===== config.mk =====
export PLATFORM = ihp-sg13g2
export DESIGN_NAME = nibble_serial_addsub_ctrl_flat
export DESIGN_NICKNAME = d
export VERILOG_FILES = /design/src/rtl/nibble_serial_addsub_ctrl_if.sv /design/src/rtl/nibble_serial_addsub_ctrl.sv /design/src/flat_wrapper.sv
export SDC_FILE = /design/constraint.sdc
export NUM_CORES = 1
export LEC_CHECK = 0
export BUFFER_PORTS_ARGS = -buffer_cell sg13g2_buf_2
export CORE_MARGIN = 25
export CORE_UTILIZATION = 40
export CTS_CLUSTER_SIZE = 6
export DETAILED_ROUTE_END_ITERATION = 10
export GPL_TIMING_DRIVEN = 0
export MAX_ROUTING_LAYER = Metal4
export SLEW_MARGIN = 20
export SYNTH_ARGS = -nofsm -noshare
export SYNTH_HDL_FRONTEND = slang
export SYNTH_SLANG_ARGS = --single-unit

===== constraint.sdc =====
create_clock -name clk -period 1.9 [get_ports clk]
set_input_delay 0.57 -clock clk [delete_from_list [all_inputs] [get_ports clk]]
set_output_delay 0.57 -clock clk [all_outputs]
set_load 0.01 [all_outputs]

===== src/rtl/nibble_serial_addsub_ctrl_if.sv =====
// Request/response bundle between a start/done requester and the
// nibble-serial add/subtract controller.
//   start, mode, a, b                  : requester -> controller
//   busy, done, result, carry, overflow: controller -> requester
interface nibble_serial_addsub_ctrl_if #(
  parameter int WIDTH = 16
);
  logic             start;
  logic             mode;
  logic [WIDTH-1:0] a;
  logic [WIDTH-1:0] b;
  logic             busy;
  logic             done;
  logic [WIDTH-1:0] result;
  logic             carry;
  logic             overflow;

  modport master (
    output start, mode, a, b,
    input  busy, done, result, carry, overflow
  );

  modport slave (
    input  start, mode, a, b,
    output busy, done, result, carry, overflow
  );
endinterface


===== src/rtl/nibble_serial_addsub_ctrl.sv =====
// Nibble-serial two's-complement add/subtract over WIDTH-bit operands,
// sharing one 4-bit slice. LSB nibble first, carry chained across cycles.
// Ports:
//   clk    : rising-edge clock
//   rst_n  : async active-low reset, release synchronised to clk
//   io_bus : slave side of nibble_serial_addsub_ctrl_if
//            (start/mode/a/b in; busy/done/result/carry/overflow out)

// One 4-bit add/sub slice; also exposes the carry into bit 3 so the
// controller can form signed overflow on the top nibble.
module nibble_serial_addsub_slice (
  input  logic [3:0] i_a,
  input  logic [3:0] i_b,
  input  logic       i_inv,
  input  logic       i_cin,
  output logic [3:0] o_sum,
  output logic       o_cout,
  output logic       o_c3
);
  logic [3:0] w_bx;
  logic [3:0] w_lo;
  logic [1:0] w_hi;

  assign w_bx   = i_b ^ {4{i_inv}};
  assign w_lo   = {1'b0, i_a[2:0]} + {1'b0, w_bx[2:0]} + {3'b000, i_cin};
  assign o_c3   = w_lo[3];
  assign w_hi   = {1'b0, i_a[3]} + {1'b0, w_bx[3]} + {1'b0, o_c3};
  assign o_sum  = {w_hi[0], w_lo[2:0]};
  assign o_cout = w_hi[1];
endmodule

module nibble_serial_addsub_ctrl #(
  parameter int WIDTH = 16
) (
  input  logic                        clk,
  input  logic                        rst_n,
  nibble_serial_addsub_ctrl_if.slave  io_bus
);
  localparam int N  = WIDTH / 4;
  localparam int IW = (N > 1) ? $clog2(N) : 1;

  typedef enum logic [1:0] {S_IDLE, S_RUN, S_DONE} state_t;

  state_t           r_state, w_next;
  logic             w_accept;
  logic             w_last;
  logic [IW-1:0]    r_idx;
  logic [WIDTH-1:0] r_a, r_b, r_result;
  logic             r_mode, r_cy, r_carry, r_ovf;
  logic             r_rst_meta, r_rst_sync_n;
  logic [3:0]       w_sum;
  logic             w_cout, w_c3;

  // Assert asynchronously, release two edges after rst_n rises.
  always_ff @(posedge clk or negedge rst_n) begin
    if (!rst_n) begin
      r_rst_meta   <= 1'b0;
      r_rst_sync_n <= 1'b0;
    end else begin
      r_rst_meta   <= 1'b1;
      r_rst_sync_n <= r_rst_meta;
    end
  end

  assign w_last = (r_idx == IW'(N - 1));

  nibble_serial_addsub_slice u_slice (
    .i_a    (r_a[{r_idx, 2'b00} +: 4]),
    .i_b    (r_b[{r_idx, 2'b00} +: 4]),
    .i_inv  (r_mode),
    .i_cin  (r_cy),
    .o_sum  (w_sum),
    .o_cout (w_cout),
    .o_c3   (w_c3)
  );

  always_ff @(posedge clk or negedge r_rst_sync_n) begin
    if (!r_rst_sync_n) r_state <= S_IDLE;
    else               r_state <= w_next;
  end

  // DONE accepts a start just like IDLE, giving back-to-back operation.
  always_comb begin
    w_next   = r_state;
    w_accept = 1'b0;
    case (r_state)
      S_IDLE: if (io_bus.start) begin
        w_next   = S_RUN;
        w_accept = 1'b1;
      end
      S_RUN:  if (w_last) w_next = S_DONE;
      S_DONE: begin
        if (io_bus.start) begin
          w_next   = S_RUN;
          w_accept = 1'b1;
        end else begin
          w_next   = S_IDLE;
        end
      end
      default: w_next = S_IDLE;
    endcase
  end

  always_ff @(posedge clk or negedge r_rst_sync_n) begin
    if (!r_rst_sync_n) begin
      r_a      <= '0;
      r_b      <= '0;
      r_mode   <= 1'b0;
      r_cy     <= 1'b0;
      r_idx    <= '0;
      r_result <= '0;
      r_carry  <= 1'b0;
      r_ovf    <= 1'b0;
    end else if (w_accept) begin
      r_a    <= io_bus.a;
      r_b    <= io_bus.b;
      r_mode <= io_bus.mode;
      r_cy   <= io_bus.mode;  // subtract = A + ~B + 1
      r_idx  <= '0;
    end else if (r_state == S_RUN) begin
      r_result[{r_idx, 2'b00} +: 4] <= w_sum;
      r_cy <= w_cout;
      if (w_last) begin
        r_idx   <= '0;  // keeps the slice select in range while idle
        r_carry <= w_cout;
        r_ovf   <= w_cout ^ w_c3;
      end else begin
        r_idx   <= r_idx + IW'(1);
      end
    end
  end

  assign io_bus.busy     = (r_state == S_RUN);
  assign io_bus.done     = (r_state == S_DONE);
  assign io_bus.result   = r_result;
  assign io_bus.carry    = r_carry;
  assign io_bus.overflow = r_ovf;
endmodule


===== src/flat_wrapper.sv =====
// flat-port wrapper written by rule: the top's interface ports become plain ports
module nibble_serial_addsub_ctrl_flat 
#(
  parameter int WIDTH = 16
)
  (clk, rst_n, io_bus_start, io_bus_mode, io_bus_a, io_bus_b, io_bus_busy, io_bus_done, io_bus_result, io_bus_carry, io_bus_overflow);
  nibble_serial_addsub_ctrl_if #(.WIDTH(WIDTH)) io_bus_i ();
  input  logic clk;
  input  logic rst_n;
  input wire logic [$bits(io_bus_i.start)-1:0] io_bus_start;
  input wire logic [$bits(io_bus_i.mode)-1:0] io_bus_mode;
  input wire logic [$bits(io_bus_i.a)-1:0] io_bus_a;
  input wire logic [$bits(io_bus_i.b)-1:0] io_bus_b;
  output wire logic [$bits(io_bus_i.busy)-1:0] io_bus_busy;
  output wire logic [$bits(io_bus_i.done)-1:0] io_bus_done;
  output wire logic [$bits(io_bus_i.result)-1:0] io_bus_result;
  output wire logic [$bits(io_bus_i.carry)-1:0] io_bus_carry;
  output wire logic [$bits(io_bus_i.overflow)-1:0] io_bus_overflow;
  assign io_bus_i.start = io_bus_start;
  assign io_bus_i.mode = io_bus_mode;
  assign io_bus_i.a = io_bus_a;
  assign io_bus_i.b = io_bus_b;
  assign io_bus_busy = io_bus_i.busy;
  assign io_bus_done = io_bus_i.done;
  assign io_bus_result = io_bus_i.result;
  assign io_bus_carry = io_bus_i.carry;
  assign io_bus_overflow = io_bus_i.overflow;
  nibble_serial_addsub_ctrl #(.WIDTH(WIDTH)) u_core (.clk(clk), .rst_n(rst_n), .io_bus(io_bus_i));
endmodule

# After elaboration in Yosys (flattened, before gate mapping)
# Cells that the tools add are included.
# W data, S select, Z words.
# classes
bitwise_logic	3
reduce_logical	6
n_addsub	6
n_div	0
shift	4
order_cmp	0
n_mux	12
n_eq_ne	5
mul	0
# ops
operator	n
$shiftx A16 B5 Y4	2
$bwmux W16	1
$shift A4 B6 Y16 const A	1
$shiftx A4 B6 Y16	1
$mux W2	5
$neg A4 Y6	1
$pmux W2 S3	1
$mux W1	5
$add A3 B3 Y4	1
$add A4 B1 Y4	1
$eq A2 B2 Y1 const B	2
$reduce_and A2 Y1	2
$xor A4 B4 Y4	1
$reduce_and A3 Y1	1
$add A1 B1 Y2	1
$add A2 B1 Y2	1
$add A2 B1 Y2 const B	1
$eq A2 B1 Y1 const B	1
$logic_not A2 Y1	1
$ne A2 B1 Y1 const B	1
$ne A2 B2 Y1 const B	1
$reduce_bool A2 Y1	1
$reduce_or A2 Y1	1
$not A1 Y1	1
$xor A1 B1 Y1	1
# word_totals
reg_bits	58
ram_bits	0
mem_count	0
input_bits	36
romBits	0
out_inout_bits	20
latchBits	0
wordCells	47

# Depth between registers and ports, before layout
# Gate-level depths: netlist (run 1).
# logic_depth
depth_word	7
ltp_mapped	9
depth_no_buf	7

# Cells and area by module
# A second synthesis (run 1) with hierarchy kept.
# hier_totals
hier_cells	198
hier_area_um2	4947.8
# by_module_without_submodules
mod	area_per_inst_um2	cells_each	seq_area_each_um2	n_inst
nibble_serial_addsub_ctrl	4338.2	143	2841.4	1
nibble_serial_addsub_slice	609.6	55	0.0	1

# Worst setup path before layout (run 1)
# Ideal clock, no wire load.
# synth_path
path_type	input -> register
from	in io_bus_start
to	reg u_core.r_a[15]
setup_slack_ps	522
stages	4
path_buffers	2
arrival_time_ps	1257
path_cell_list	nor2b_1 > buf_1 > buf_1 > mux2_1
# synth_via
elab_chain_cells	2
# synth_rtl
item	line	source
from (decl)	flat_wrapper.sv:10	input wire logic [$bits(io_bus_i.start)-1:0] io_bus_start;
$mux W1	nibble_serial_addsub_ctrl.sv:87, nibble_serial_addsub_ctrl.sv:93	
$mux W1	n/a	
to (signal assigned)	nibble_serial_addsub_ctrl.sv:115	r_a <= io_bus.a;
to (decl)	nibble_serial_addsub_ctrl.sv:48	logic [WIDTH-1:0] r_a, r_b, r_result;
# No other way between the ends.
# A chain may end at the register's enable or synchronous reset.

# Worst setup path after layout (run 1)
# layout_path
from	reg u_core.r_idx[0]
to	reg u_core.r_result[15], in the netlist u_core.io_bus.result[15]
# layout_via
elab_chain_cells	7
elab_cells_between_ends	11
classes_between	5 x add/sub; 4 x shift; 1 x mux; 1 x bitwise
# layout_rtl
item	line	source
from (decl)	nibble_serial_addsub_ctrl.sv:47	logic [IW-1:0] r_idx;
from (signal assigned)	nibble_serial_addsub_ctrl.sv:128	r_idx <= r_idx + IW'(1);
$shiftx A16 B5 Y4	nibble_serial_addsub_ctrl.sv:69	.i_b (r_b[{r_idx, 2'b00} +: 4]),
$xor A4 B4 Y4	nibble_serial_addsub_ctrl.sv:24	assign w_bx = i_b ^ {4{i_inv}};
$add A3 B3 Y4	nibble_serial_addsub_ctrl.sv:25	assign w_lo = {1'b0, i_a[2:0]} + {1'b0, w_bx[2:0]} + {3'b000, i_cin};
$add A4 B1 Y4	nibble_serial_addsub_ctrl.sv:25	
$add A2 B1 Y2	nibble_serial_addsub_ctrl.sv:27	assign w_hi = {1'b0, i_a[3]} + {1'b0, w_bx[3]} + {1'b0, o_c3};
$shiftx A4 B6 Y16	nibble_serial_addsub_ctrl.sv:121	r_result[{r_idx, 2'b00} +: 4] <= w_sum;
$bwmux W16 (*)	nibble_serial_addsub_ctrl.sv:121	
to (signal, indexed assignment)	nibble_serial_addsub_ctrl.sv:121	
to (decl)	nibble_serial_addsub_ctrl.sv:48	
# Every way passes the cells marked *; elsewhere a longest branch is shown, timed or not.

==> run metrics, run 1 <==
Worst Setup Start Kind flip-flop; design area 5900 um2; Root Buffer buf_4; Netlist cell types 27; Area Growth Syn to Fin 22.2%; Clock Path Buffers 2; final clock skew 3.54 ps; register area 2840 um2; crit-path cells buf_16 -> buf_16 -> buf_2 -> mux4_1 -> or3_1 -> nand4_1 -> o21ai_1 -> a21oi_2 -> xnor2_1 -> a21oi_1; CP Max Fanout 8; outcome complete, but fails checks; final WL 8.86 mm; max-fanout violation count 1; Post-synth top cells 58 x dfrbpq_1, 33 x mux2_1, 19 x nor2_1, 16 x a21oi_1; Pre-antenna DRT Iters 4; Clock Latency Late Sink 330 ps; port bufs 55; Slowest-stage cell, CP mux4_1; critical path endpoint category flip-flop; violated checks fanout limit; crit-path max cell delay 300 ps; die area 25600 um2; CTS sink count 58; max_cap viols 0; most common cell in the synthesized netlist dfrbpq_1; effective utilization at floorplan 41.7%; FMAX 565 MHz; final setup TNS 0 ps; fin nets 338; CTS buffer count 17; Final Core Density 51.0%; final worst slack 131 ps; via/cell ratio 5.89; Avg Cell Area, Syn 23.2 um2; routed vias 1801; Worst EP required 2100 ps; Worst Tran Pin Value 272 ps; yosys warns 1; Buf/Inv on CP 3; Final Cycle Share 93.1%; DRT antenna net count 0; start point of the critical path u_core.r_idx[0]; die width 160 um; antenna violations before repair 0; H-Tree Level Count 4; GRT Util Overall 6.73%; min cycle time layout 1770 ps; register bit total from synthesis 58; area leader, netlist dfrbpq_1; final setup fails 0; crit path DAT 1970 ps; CP top delay family buffers and inverters; Synth Instances 208; clock slew at reported path FFs 30 ps; pin count of the biggest net entering global routing 17; share of layout cells above drive strength 1 26.5%; GRT Residual Overflow 0; # hold bufs at CTS 0; min-delay src u_core.r_rst_meta; R2R Path Start u_core.r_idx[0]; Row Count 28; vias in the first global route 2029; critical path's most frequent cell buf_16; pre-CTS setup slack -52.0 ps; Fin. Hold Viols 0; n_taps 0; core footprint 11600 um2; RSZ-0062 raised after global routing no; Max transition margin 89.2%; Cell Area, Synth 4830 um2; Hold Path Class flip-flop to flip-flop; Net Count, Synth 244; CTS tree done; first-pass GRT wire length 13.4 mm; # IOs 56; Yosys top cell area share 58.8%; Die H 160 um; area of the multi-input gates 1800 um2; fillcell total 642; ant diodes 0; drt wl/cell 29.0 um; Main synth FF type dfrbpq_1; Crit Path Category flip-flop to flip-flop; area post-placement 5460 um2; # DRC 0; RD Place Congestion 0.639; Initial DRC Count 42; hpwl dp 6.83 mm; post-synthesis sequential area ratio 58.8%; top post-synthesis cells by area dfrbpq_1 59%, mux2_1 12%, mux4_1 6.3%, a21oi_1 3.0%, nor2_1 2.9%; Slew Limit Fails 0
repair_timing:
item                       in CTS  in global routing
resized for setup               1                  0
setup endpoints to repair       4                  3
pin swaps                       0                  1
setup buffers                   0                  2
worst register-to-register path, delay by kind of cell, from the launching register on:
kind | cells | stage delay [ps]
xor gates and xnor gates | 1 | 250
and+or+nand+nor | 2 | 220
DFF | 1 | 210
buffers and inverters | 3 | 350
AOI/OAI and AO/OA | 3 | 330
muxes | 1 | 300
placed cells by master, fill, tap and decap left out, types with 2 or more instances in the layout:
master,count
a21o_1,4
a21oi_1,16
a22oi_1,3
and2_1,2
buf_1,24
buf_16,2
buf_2,59
buf_8,16
dfrbpq_1,58
inv_1,11
mux2_1,33
mux4_1,8
nand2_1,11
nand2b_1,2
nand3b_1,2
nor2_1,19
nor2b_1,5
o21ai_1,11
or2_1,2
or3_1,2
xnor2_1,8
sequential cells by signal (all words and copies together), names as in the netlist:
signal and flops:
u_core.io_bus.result 16, u_core.r_a 16, u_core.r_b 16, u_core.r_idx 2
u_core.r_state 2, u_core.io_bus.carry 1, u_core.io_bus.overflow 1, u_core.r_cy 1
u_core.r_mode 1, u_core.r_rst_meta 1, u_core.r_rst_sync_n 1
metrics by stage:
step / cells / hold slack [ps]
2_1_floorplan: 208 / 184
3_3_place_gp: 263 / 187
3_5_place_dp: 281 / 192
4_1_cts: 304 / 202
5_1_grt: 306 / 209
6_report: 306 / 199
kinds of logic after synthesis:
family                    after synthesis  synth area share [%]
DFF                                    58                  58.8
other                                   1                 0.150
and+or+nand+nor                        48                  8.37
xor gates and xnor gates                9                  2.70
buffers and inverters                  15                  3.76
AOI/OAI and AO/OA                      35                  7.10
muxes                                  42                  19.1
layout make-up:
type / instances / area share, %
tie cells: 1 / 0.123
flip-flops and latches: 58 / 48.1
repair buffers: 75 / 10.9
plain buffers: 10 / 2.61
multi-input cells: 134 / 30.5
clock buffers: 17 / 6.64
inverters: 5 / 0.461
clock inverters: 6 / 0.553
path summary, 6_finish.rpt:
| check | to | slack [ps] | cells after the start |
|---|---|---|---|
| hold reg to reg | u_core.r_rst_sync_n | 200 | 0 |
| min in group asynchronous | u_core.r_rst_meta | 410 | 1 |
| max in group asynchronous | u_core.io_bus.result[11] | 740 | 4 |
| hold / removal | u_core.r_rst_sync_n | 200 | 0 |
| setup reg to reg | u_core.io_bus.result[15] | 130 | 10 |
| setup / recovery | u_core.io_bus.result[15] | 130 | 10 |
metal layers:
metal	up-vias	track usage, %	wire length [um]
Metal1	971	-	-
Metal2	810	10.9	4230
Metal3	20	8.71	4510
Metal4	0	0	120
Metal5	-	-	0
Power of run 1 is left out: the tool's default activity adds up to more than one toggle a clock period on the data nets, which glitch-free logic cannot reach.
==> run 2: changes to the inputs <==
--- a/config.mk
+++ b/config.mk
@@ -7,11 +7,12 @@
 export LEC_CHECK = 0
 export BUFFER_PORTS_ARGS = -buffer_cell sg13g2_buf_2
 export CORE_MARGIN = 25
-export CORE_UTILIZATION = 40
+export CORE_UTILIZATION = 50
 export CTS_CLUSTER_SIZE = 6
 export DETAILED_ROUTE_END_ITERATION = 10
 export GPL_TIMING_DRIVEN = 0
 export MAX_ROUTING_LAYER = Metal4
+export PLACE_DENSITY = 0.75
 export SLEW_MARGIN = 20
 export SYNTH_ARGS = -nofsm -noshare
 export SYNTH_HDL_FRONTEND = slang
==> run 2 against run 1 <==
Net effect:
- the flow still finishes with violations (fanout limit)
- first-iteration DRC count rose by 98%
- clock skew barely moved
- register-to-register slack barely moved
- critical path depth did not move
- sequential share of layout area fell by 0.074 points
- worst hold slack got worse by 2.3 ps
- worst setup slack improved by 12 ps
- fmax rose by 0.68%
- clock-buffer cell count did not move
- wire length fell by 0.15%
- non-clock buffer count fell by 1
- critical path type unchanged
==> run metrics, run 2 (synthesized netlist as in run 1, its figures left out) <==
Final Cycle Share 92.5% (-0.63 points); H-Tree Level Count 4 (unchanged); area of the multi-input gates 1800 um2 (unchanged); routed vias 1794 (-0.39%); fillcell total 455 (-29%); CTS tree done; Slew Limit Fails 0 (unchanged); Clock Latency Late Sink 330 ps (about the same); Worst EP required 2100 ps (about the same); # DRC 0 (unchanged); Root Buffer buf_4; DRT antenna net count 0 (unchanged); min cycle time layout 1760 ps (-11.9 ps); final WL 8.85 mm (-0.15%); violated checks fanout limit; drt wl/cell 29.0 um (+0.18%); RSZ-0062 raised after global routing no; CTS buffer count 17 (unchanged); vias in the first global route 2002 (-1.3%); n_taps 0 (unchanged); busiest metal layer after global routing Metal2; GRT Residual Overflow 0 (unchanged); CP Max Fanout 8 (unchanged); core footprint 9210 um2 (-21%); WHS 197 ps (-2.33 ps); pin count of the biggest net entering global routing 17 (unchanged); Global Route Metal2 Usage 14.0% (+3.0 points); share of layout cells above drive strength 1 26.9% (+0.41 points); Initial DRC Count 83 (+98%); final setup fails 0 (unchanged); Clock Path Buffers 2 (unchanged); antenna violations before repair 0 (unchanged); register area 2840 um2 (unchanged); final clock skew 3.67 ps (+0.134 ps); dpl cells 281 (unchanged); Finished Layout Cells 305 (-0.33%); Metal4 GRT Util 0% (unchanged); Row Count 25 (-11%); # IOs 56 (unchanged); max_cap viols 0 (unchanged); hpwl dp 6.78 mm (-0.79%); crit path DAT 1960 ps (about the same); Crit Path Category flip-flop to flip-flop; max-fanout violation count 1 (unchanged); CTS sink count 58 (unchanged); Worst Setup Start Kind flip-flop; Area Growth Syn to Fin 22.3%; critical path endpoint category flip-flop; first-pass GRT wire length 13.5 mm (+0.92%); Worst Tran Pin Value 271 ps (-0.858 ps); Metal3 Use GR 9.87% (+1.2 points); outcome complete, but fails checks; via/cell ratio 5.88 (about the same); FMAX 569 MHz (+0.68%); Max transition margin 89.2% (about the same); clock slew at reported path FFs 30 ps (about the same); Fin. Hold Viols 0 (unchanged); effective utilization at floorplan 52.5% (+11 points); die width 148 um (-7.3%); die area 22000 um2 (-14%); Hold Path Class flip-flop to flip-flop; ant diodes 0 (unchanged); Die H 148 um (-7.3%); Pre-antenna DRT Iters 4 (unchanged); RD Place Congestion 0.626 (-2.0%); commonest non-fill, non-tap cell in the layout buf_2; port bufs 55 (unchanged); most frequent cells in the layout 59 x buf_2, 58 x dfrbpq_1, 33 x mux2_1; fin nets 337 (-0.30%); GRT Util Overall 8.12% (+1.4 points)
==> run 2: changes by cell type in the layout (fill, tap and decap cells not counted), sizes merged <==
cell and delta:
buf -1
==> run 2: repair_timing <==
item / in CTS / in global routing
setup endpoints to repair: 0 / 11
resized for setup: 0 / 1
hold buffers: 0 / 0
setup buffers: 0 / 1
==> run 2: area by class of cell <==
class,instances,area share [%]
sequential,58,48.1
clock inverter,6,0.552
clock buffer,17,6.63
inverter,5,0.460
timing repair buffer,74,11.1
multi-input combinational,134,30.5
buffer,10,2.61
tie,1,0.123
==> run 2: path summary, 6_finish.rpt <==
path	from	end	slack, ps	cells past startpoint
worst max-delay path	u_core.r_idx[0]	u_core.io_bus.result[11]	140	10
worst min-delay path	u_core.r_rst_meta	u_core.r_rst_sync_n	200	0
worst max register to register	u_core.r_idx[0]	u_core.io_bus.result[11]	140	10
worst min register to register	u_core.r_rst_meta	u_core.r_rst_sync_n	200	0
max in group asynchronous	u_core.r_rst_sync_n	u_core.io_bus.result[11]	760	4
min in group asynchronous	rst_n	u_core.r_rst_meta	410	1
==> run 2: metrics by stage <==
stage / area, um2 / TNS (ps) / utilization, % / setup WS [ps]
finish: 5910 / 0 / 64.2 / 143
global route: 5910 / 0 / 64.2 / 15.6
CTS: 5890 / 0 / 63.9 / 0.971
detailed placement: 5460 / -163 / 59.3 / -26.4
global placement: 5330 / 0 / 57.9 / 204
floorplan: 4830 / 0 / - / 522
==> run 2: worst max-delay path, stage by stage (launching register included) <==
cell,delay [ps]
dfrbpq_1,210
buf_16,100
buf_16,70
buf_2,160
mux4_1,330
or3_1,170
nand4_1,70
o21ai_1,90
a21oi_2,100
xnor2_1,220
o21ai_1,110
==> run 2: layer usage <==
layer	routed length (um)	part of all wire [%]	vias up
Metal1	-	-	976
Metal2	4510	51	805
Metal3	4290	48	13
Metal4	49	0.55	0
Metal5	0	0	-
Power of run 2 is left out for the same reason.
